--- config.mk ---
export PLATFORM = asap7
export DESIGN_NAME = thresh_chain_loader
export DESIGN_NICKNAME = d
export VERILOG_FILES = /design/src/rtl/thresh_pkg.sv /design/src/rtl/tmr_vote.sv /design/src/rtl/thresh_chain_loader.sv
export SDC_FILE = /design/constraint.sdc
export NUM_CORES = 1
export LEC_CHECK = 0
export BUFFER_PORTS_ARGS = -buffer_cell BUFx4_ASAP7_75t_R
export CELL_PAD_IN_SITES_DETAIL_PLACEMENT = 0
export CELL_PAD_IN_SITES_GLOBAL_PLACEMENT = 1
export CORE_MARGIN = 1.2
export CORE_UTILIZATION = 45
export CORNER = BC
export CTS_BUF_LIST = BUFx4_ASAP7_75t_R
export CTS_CLUSTER_DIAMETER = 30
export DETAILED_ROUTE_END_ITERATION = 16
export PLACE_DENSITY_LB_ADDON = 0.08
export SLEW_MARGIN = 20
export SYNTH_ARGS = -nofsm -noshare
export SYNTH_HDL_FRONTEND = slang
export SYNTH_SLANG_ARGS = --single-unit
--- constraint.sdc ---
# times in ps, capacitances in fF
create_clock -name CLK -period 260 [get_ports CLK]
set_input_delay 52 -clock CLK [delete_from_list [all_inputs] [get_ports CLK]]
set_output_delay 52 -clock CLK [all_outputs]
set_load 2 [all_outputs]
--- src/rtl/thresh_pkg.sv ---
// Shared types for the threshold chain loader: FSM state encoding and width helper.
package thresh_pkg;

  typedef enum logic [2:0] {
    IDLE   = 3'd0,
    PLOAD  = 3'd1,
    SHIFT  = 3'd2,
    STROBE = 3'd3,
    DONE   = 3'd4
  } state_t;

  function automatic int clog2_min1(input int n);
    return (n <= 1) ? 1 : $clog2(n);
  endfunction

endpackage

--- src/rtl/tmr_vote.sv ---
// Bitwise 2-of-3 majority voter.
module tmr_vote #(
  parameter int W = 1
) (
  input  logic [W-1:0] a_i,
  input  logic [W-1:0] b_i,
  input  logic [W-1:0] c_i,
  output logic [W-1:0] y_o
);

  assign y_o = (a_i & b_i) | (a_i & c_i) | (b_i & c_i);

endmodule

--- src/rtl/thresh_chain_loader.sv ---
// Serial loader for a daisy chain of NDEV comparator threshold DACs, falling-edge clocked.
// Define THRESH_CHAIN_LOADER_TMR_EN to triplicate all registers behind a majority voter.
//
// state  | meaning
// IDLE   | waiting for START
// PLOAD  | capture DATA into the shift register
// SHIFT  | shift NDEV*DW bits out, MSB first
// STROBE | LOAD high for LOAD_W cycles
// DONE   | SET_DONE high until START drops
module thresh_chain_loader
  import thresh_pkg::*;
#(
  parameter int DW     = 16,
  parameter int NDEV   = 1,
  parameter int LOAD_W = 2
) (
  input  logic               CLK,
  input  logic               RST,
  input  logic               START,
  input  logic [NDEV*DW-1:0] DATA,
  output logic               SDATA,
  output logic               SHFT_ENA,
  output logic               LOAD,
  output logic               BUSY,
  output logic               SET_DONE,
  output logic               ABORTED
);

  localparam int N   = NDEV * DW;
  localparam int BW  = $clog2(DW);
  localparam int DVW = clog2_min1(NDEV);
  localparam int RW  = 3 + BW + DVW + 4 + N + 6;

  logic [RW-1:0]  cur, nxt;
  logic [2:0]     st_bits;
  state_t         state_q, state_d;
  logic [BW-1:0]  bcnt_q, bcnt_d;
  logic [DVW-1:0] dcnt_q, dcnt_d;
  logic [3:0]     scnt_q, scnt_d;
  logic [N-1:0]   sreg_q, sreg_d;
  logic [5:0]     outs_q, outs_d;
  logic           aborted_d;

  // All registered fields live in one vector so the TMR build can vote them as a unit.
  assign {st_bits, bcnt_q, dcnt_q, scnt_q, sreg_q, outs_q} = cur;
  assign state_q = state_t'(st_bits);
  assign nxt = {state_d, bcnt_d, dcnt_d, scnt_d, sreg_d, outs_d};

  always_comb begin
    state_d   = state_q;
    bcnt_d    = bcnt_q;
    dcnt_d    = dcnt_q;
    scnt_d    = scnt_q;
    sreg_d    = sreg_q;
    aborted_d = outs_q[0];
    case (state_q)
      IDLE: begin
        if (START) begin
          state_d   = PLOAD;
          aborted_d = 1'b0;
        end
      end
      PLOAD: begin
        bcnt_d = '0;
        dcnt_d = '0;
        if (!START) begin
          state_d   = IDLE;
          aborted_d = 1'b1;
        end else begin
          state_d = SHIFT;
          sreg_d  = DATA;
        end
      end
      SHIFT: begin
        if (!START) begin
          state_d   = IDLE;
          aborted_d = 1'b1;
        end else begin
          sreg_d = sreg_q << 1;
          if (bcnt_q == BW'(DW - 1)) begin
            bcnt_d = '0;
            if (dcnt_q == DVW'(NDEV - 1)) begin
              state_d = STROBE;
              scnt_d  = '0;
            end else begin
              dcnt_d = dcnt_q + DVW'(1);
            end
          end else begin
            bcnt_d = bcnt_q + BW'(1);
          end
        end
      end
      STROBE: begin
        if (!START) begin
          state_d   = IDLE;
          aborted_d = 1'b1;
        end else if (scnt_q == 4'(LOAD_W - 1)) begin
          state_d = DONE;
        end else begin
          scnt_d = scnt_q + 4'd1;
        end
      end
      DONE: begin
        if (!START) state_d = IDLE;
      end
      default: state_d = IDLE;
    endcase

    // Outputs are decoded from the next state so they change on the same edge as the state.
    outs_d = {(state_d == SHIFT) ? sreg_d[N-1] : 1'b0,
              state_d == SHIFT,
              state_d == STROBE,
              (state_d == PLOAD) || (state_d == SHIFT) || (state_d == STROBE),
              state_d == DONE,
              aborted_d};
  end

`ifdef THRESH_CHAIN_LOADER_TMR_EN
  (* syn_preserve = 1 *) logic [RW-1:0] regs_q [3];

  always_ff @(negedge CLK or posedge RST) begin
    if (RST) begin
      for (int i = 0; i < 3; i++) regs_q[i] <= '0;
    end else begin
      for (int i = 0; i < 3; i++) regs_q[i] <= nxt;
    end
  end

  tmr_vote #(.W(RW)) u_vote (
    .a_i(regs_q[0]),
    .b_i(regs_q[1]),
    .c_i(regs_q[2]),
    .y_o(cur)
  );
`else
  logic [RW-1:0] regs_q;

  always_ff @(negedge CLK or posedge RST) begin
    if (RST) regs_q <= '0;
    else     regs_q <= nxt;
  end

  assign cur = regs_q;
`endif

  assign {SDATA, SHFT_ENA, LOAD, BUSY, SET_DONE, ABORTED} = outs_q;

endmodule
==> results of run 1 <==
[layout make-up]
class | instances | area [µm²]
fillers | 309 | 20.7
multi-input cells | 90 | 10.1
tie cells | 32 | 1.40
inverters | 33 | 1.55
repair buffers | 44 | 4.37
clock buffers | 5 | 0.510
well taps | 54 | 1.57
flip-flops and latches | 32 | 12.1
clock inverters | 35 | 1.60
[through the flow]
| step | worst slack, ps | power (µW) |
|---|---|---|
| 2_1_floorplan | -25.2 | 433 |
| 3_3_place_gp | -37.3 | 447 |
| 3_5_place_dp | -38.1 | 450 |
| 4_1_cts | -41.6 | 633 |
| 5_1_grt | -45.2 | 662 |
| 6_report | -40.6 | 633 |
[routing by layer]
metal	track usage (%)	routed length [µm]	up-vias
M1	-	-	743
M2	14.1	188	1063
M3	10.6	216	124
M4	3.56	49	26
M5	3.23	22	0
M6	0	0	0
M7	0	0	-
[kinds of logic after synthesis]
| group | Yosys count | synth area share, % |
|---|---|---|
| compound gates | 47 | 22.0 |
| xor+xnor | 1 | 0.641 |
| buf+inv | 44 | 11.1 |
| flops | 32 | 48.5 |
| other cells | 1 | 0.175 |
| simple gates | 42 | 17.7 |
[where the power goes]
| group | internal, µW | switching, µW | total [µW] |
|---|---|---|---|
| sequential | 218 | 29.2 | 248 |
| clock | 78.2 | 123 | 201 |
| combinational | 100 | 83.8 | 184 |
| total | 397 | 236 | 633 |
[cell usage in the layout (no fill, tap or decap), types with 3 or more instances in the layout]
cell type    synthesis  layout
OR3x1                3       3
TIEHIx1              1      32
DFFASRHQNx1         32      32
BUFx4                0      23
AND2x2               5       5
AO21x2              10      10
AO21x1               8       8
BUFx4f               1       5
AOI21x1              3       3
OR4x1                4       4
AO22x1              14      13
INVx2                4       5
INVx1               29      60
BUFx3                3      19
OA21x2               3       3
AND3x1               7       7
NAND2x1              3       3
[synth_stat cells (3+ instances only)]
master,instances
AOI21x1,3
NAND2x1,3
AO22x1,14
DFFASRHQNx1,32
OR4x1,4
AND4x1,3
BUFx6f,5
BUFx3,3
OR3x1,3
AND3x1,7
OA21x2,3
AO21x1,8
INVx2,4
AND2x2,5
INVx1,29
AO21x2,10
[worst max path at each step]
stage,start,endpoint,slack [ps]
3_3_place_gp,START,cur[5]$_DFF_NP0_,-37
4_1_cts,cur[33]$_DFF_NP0_,SET_DONE,-42
3_5_place_dp,START,cur[18]$_DFFE_NP0P_,-38
2_1_floorplan,START,cur[10]$_DFFE_NP0P_,-25
6_report,cur[33]$_DFF_NP0_,SET_DONE,-41
5_1_grt,cur[33]$_DFF_NP0_,SET_DONE,-45
[worst max-delay path: cells and delay by family (launching register included)]
kind,cells,cell delay [ps]
buffers and inverters,2,23
DFF,1,44
[timing repair]
action                                  CTS  global route
hold buffers                              0             0
setup buffers                            10             1
pin swaps                                 0             0
resized for setup                         7             0
endpoints found under the setup margin    6             6
==> results by group, run 1 <==
Worst hold path
  • Hold Crit Endpoint: cur[30]$_DFFE_NP0P_
  • Hold-critical path depth: 1
  • Worst hold-check path type: reg -> reg
  • Hold path start: cur[30]$_DFFE_NP0P_

Timing
  • Clk_skew: 3.34 ps
  • Setup ws final: -40.6 ps
  • Max-slew violations: 0
  • Final Hold Viols: 0
  • Max-slew headroom: 78.8%
  • Setup tns final: -208 ps
  • RSZ-0062 raised after global routing: yes
  • Hold slack: between 40 and 50 ps
  • Final setup violation count: 6
  • Slew of the pin with the lowest slew margin: between 60 and 70 ps

Placement
  • Placement-stage cell area: roughly 30 µm²
  • Port Buffers: 24
  • Dpl cells: about 280
  • DP HPWL: 329 µm
  • GPL Wtd Cong: about 0.54

Synth
  • Largest area contributor in the netlist: DFFASRHQNx1
  • #FFs+latches synth: 32
  • Cell variety after synth: 41
  • Ys Warns: 1
  • Top area cells in the synthesized netlist: DFFASRHQNx1 48%, AO22x1 7.3%, INVx1 5.1%, AO21x2 4.1%, BUFx6f 2.9%
  • Syn Std Cell Area: 25.0 µm²
  • Most used flip-flop cell after synthesis: DFFASRHQNx1
  • Post-synthesis average cell area: 0.150 µm²
  • Seq/Total Area, Yosys: between 40% and 50%
  • Cells after synthesis: 167
  • Yosys top cell area share: between 40 and 50%
  • Async S/R FF share, synth: 100%

Cells and area
  • Diodes inserted: 0
  • Post-layout util: about three fifths
  • Post-route cell area: 33.2 µm²
  • Layout cell share with drive strength beyond 1: 33.2%
  • Max reg flops: 32
  • Non-Filler Instances: between 300 and 400
  • Area Overhead vs Synth: 32.9%
  • Final #Nets: 289

Critical path
  • Startpoint types: flop
  • CP required: 208 ps
  • Setup CP Type: reg -> out
  • Crit-path max FO: 2
  • Critical-path cell list: INVx2 -> BUFx6f
  • Crit. End Element: output pin
  • RR Startpoint: cur[0]$_DFFE_NP0P_
  • Worst Path Arrival: between 200 and 250 ps
  • Worst Reg2Reg Path Length in Cells: 14
  • Slowest stage delay, CP: 44 ps
  • CP max stage cell: DFFASRHQNx1
  • Worst reg2reg endpoint: cur[0]$_DFFE_NP0P_
  • Reg2Reg Setup Slack: 55 ps

Route
  • Final WL: 476 µm
  • Vias: between 1500 and 2000
  • Wire per inst: 1.46 µm
  • DRC: 0
  • Antenna Nets Post-Route: 0
  • Drt first pass iters: 2
  • DR iter-0 viols: 25
  • Drt via density: 6.02

Clock tree
  • CTS tree: done
  • Clock tree buffer depth: 2
  • Clk sinks: 32
  • Total CTS buffers: 5
  • Skew-Pair Late Insertion Delay: 51 ps
  • CTS HTree Levels: 2
  • CTS clk-pin slew, worst paths: about 8.1 ps
  • Root Buffer: BUFx4

Floorplanning
  • Rows: 27
  • Die H: 9.86 µm
  • I/O Pins: 25
  • Die Width: 9.86 µm
  • Placeable Area: 53.9 µm²
  • Initial core utilization: 46.4%
  • Die Footprint: between 90 and 100 µm²

Global route
  • Number of global-route vias before repair: between 1500 and 2000
  • Global-route wire length before repair: 813 µm
  • Largest net degree at the start of global routing: 33
  • GRT Total Usage: 6.33%
  • Global-route congestion overflow total: 0

Power and ir drop
  • Pwr/cell area: 19000 nW/µm²
  • Leakage: 0.0157 µW
  • VDD IR max: 3660 µV

Status
  • Failing checks: negative setup slack
  • Outcome: complete, but fails checks

Run
  • Max_cap viols: 0
(Power assumes the default switching activity.)
==> run 2: changes to the inputs <==
Settings changed: CORE_UTILIZATION 45 to 44, SKIP_CTS_REPAIR_TIMING from default to 1.
Clock period 260 ps to 257 ps, I/O delays scaled along.
==> run 2 against run 1 <==
The flow still finishes with violations (negative setup slack). Power down 2.1%. Sequential share of layout area increased by 1.0 points. Design area shrank 2.8%. Clock power hardly changed. Register-to-register slack better by 13 ps. First-iteration DRC count grew 64%. Sequential power about the same. Largest power group unchanged. Highest routed layer unchanged.
==> results by group, run 2 (synthesis results as in run 1) <==
Status
  • Outcome: complete, but fails checks
  • Failing checks: negative setup slack

Power and ir drop
  • Pwr/cell area: 19200 nW/µm² (+0.71%)
  • Leakage: 0.0150 µW (-4.1%)
  • VDD IR max: 3750 µV (+2.5%)

Critical path
  • Worst Reg2Reg Path Length in Cells: 4 (-10)
  • Critical path endpoint: SET_DONE
  • RR Startpoint: cur[32]$_DFF_NP0_
  • Setup CP Type: reg -> out
  • Startpoint types: flop
  • Crit-path max FO: 2 (unchanged)
  • Reg2Reg Setup Slack: 68 ps (+13 ps)
  • Worst setup startpoint: cur[33]$_DFF_NP0_
  • Worst Path Arrival: 247 ps (-2 ps)
  • Worst reg2reg endpoint: cur[5]$_DFF_NP0_
  • Crit. End Element: output pin
  • CP required: 206 ps (-2 ps)

Route
  • Antenna Nets Post-Route: 0 (unchanged)
  • M4 WL: 44 µm (-10%)
  • Wire per inst: 1.48 µm (+1.3%)
  • Drt first pass iters: 4 (+2)
  • M3 WL: 209 µm (-3.2%)
  • Vias: 1906 (-2.6%)
  • Final WL: 466 µm (-2.1%)
  • Routed M2 length: 188 µm (unchanged)
  • Drt via density: 6.07 (+0.86%)
  • DRC: 0 (unchanged)
  • DR iter-0 viols: 41 (+64%)

Floorplanning
  • Initial core utilization: 46.1% (-0.34 points)
  • Placeable Area: 54.3 µm² (+0.73%)
  • Die Width: 9.94 µm (+0.85%)
  • I/O Pins: 25 (unchanged)
  • Die Footprint: 98.8 µm² (+1.7%)
  • Die H: 9.94 µm (+0.85%)
  • Rows: 27 (unchanged)

Cells and area
  • Max reg flops: 32 (unchanged)
  • Layout cell share with drive strength beyond 1: 30.8% (-2.4 points)
  • Layout fillers: 338 (+9.4%)
  • Most common cell after layout, fill and taps aside: INVx1
  • Area Overhead vs Synth: 29.2%
  • Non-Filler Instances: 314 (-3.4%)
  • Commonest cells after routing, fill and taps aside: 59 x INVx1, 32 x DFFASRHQNx1, 32 x TIEHIx1
  • Diodes inserted: 0 (unchanged)
  • Post-route cell area: 32.3 µm² (-2.8%)
  • Final #Nets: 278 (-3.8%)

Timing
  • Clk_skew: 3.95 ps (+0.607 ps)
  • Setup ws final: -41.0 ps (-0.399 ps)
  • Final setup violation count: 6 (unchanged)
  • Final Hold Viols: 0 (unchanged)
  • Max-slew headroom: 79.0% (+0.25 points)
  • Max-slew violations: 0 (unchanged)
  • Hold slack: 41.7 ps (+0.387 ps)
  • Slew of the pin with the lowest slew margin: 67.1 ps (-0.798 ps)
  • RSZ-0062 raised after global routing: yes

Clock tree
  • CTS clk-pin slew, worst paths: 8 ps (about the same)
  • Root Buffer: BUFx4
  • Clk sinks: 32 (unchanged)
  • CTS HTree Levels: 2 (unchanged)
  • Total CTS buffers: 5 (unchanged)
  • CTS tree: done
  • Skew-Pair Late Insertion Delay: 51 ps (about the same)
  • Clock tree buffer depth: 2 (unchanged)

Global route
  • Global-route congestion overflow total: 0 (unchanged)
  • GRT Total Usage: 5.98% (-0.35 points)
  • Largest net degree at the start of global routing: 33 (unchanged)
  • Global-route wire length before repair: 768 µm (-5.5%)
  • Number of global-route vias before repair: 1818 (-3.2%)

Placement
  • Port Buffers: 24 (unchanged)
  • Dpl cells: 275 (unchanged)
  • DP HPWL: 324 µm (-1.6%)
  • Placement-stage cell area: 30.1 µm² (unchanged)
  • GPL Wtd Cong: 0.534 (-1.5%)

Run
  • Max_cap viols: 0 (unchanged)

Worst hold path
  • Worst hold-check path type: reg -> reg
==> run 2: how the worst min path moves through the flow <==
stage                                    from  depth (start not counted)                  end
after CTS                 cur[25]$_DFFE_NP0P_                          1  cur[25]$_DFFE_NP0P_
after floorplan           cur[25]$_DFFE_NP0P_                          1  cur[25]$_DFFE_NP0P_
final                     cur[25]$_DFFE_NP0P_                          1  cur[25]$_DFFE_NP0P_
after detailed placement  cur[25]$_DFFE_NP0P_                          1  cur[25]$_DFFE_NP0P_
after global routing      cur[30]$_DFFE_NP0P_                          1  cur[30]$_DFFE_NP0P_
after global placement    cur[30]$_DFFE_NP0P_                          1  cur[30]$_DFFE_NP0P_
==> run 2: critical path, stage by stage (launching register included) <==
cell	delay [ps]
DFFASRHQNx1	44
INVx2	10
BUFx6f	13
==> run 2: final cells by class <==
| class | instances | area, µm² | area share, % |
|---|---|---|---|
| well taps | 54 | 1.57 | 4.87 |
| clock buffers | 5 | 0.510 | 1.58 |
| multi-input cells | 90 | 10.1 | 31.3 |
| tie cells | 32 | 1.40 | 4.33 |
| inverters | 33 | 1.56 | 4.83 |
| clock inverters | 35 | 1.60 | 4.96 |
| flip-flops and latches | 32 | 12.1 | 37.5 |
| repair buffers | 33 | 3.44 | 10.6 |
==> run 2: through the flow <==
| stage | worst slack, ps | util, % | total power [µW] | setup TNS [ps] |
|---|---|---|---|---|
| floorplan | -26.1 | - | 438 | -470 |
| global route | -45.3 | 59.5 | 646 | -241 |
| detailed placement | -39.5 | 55.4 | 453 | -935 |
| CTS | -46.1 | 59.2 | 617 | -239 |
| global placement | -38.1 | 55.4 | 452 | -905 |
| finish | -41.0 | 59.5 | 620 | -214 |
==> run 2: where the power goes <==
| part | internal [µW] | total, µW | switching (µW) |
|---|---|---|---|
| registers | 221 | 251 | 30.5 |
| logic | 85.9 | 165 | 79.2 |
| clock network | 78.7 | 203 | 124 |
==> run 2: per-layer routing <==
metal / part of all wire (%) / vias up / track usage, %
M7: 0 / - / 0
M6: 0 / 0 / 0
M5: 5.2 / 0 / 3.12
M4: 9.4 / 29 / 3.08
M3: 45 / 110 / 10.4
M2: 40 / 1046 / 13.1
M1: - / 721 / -
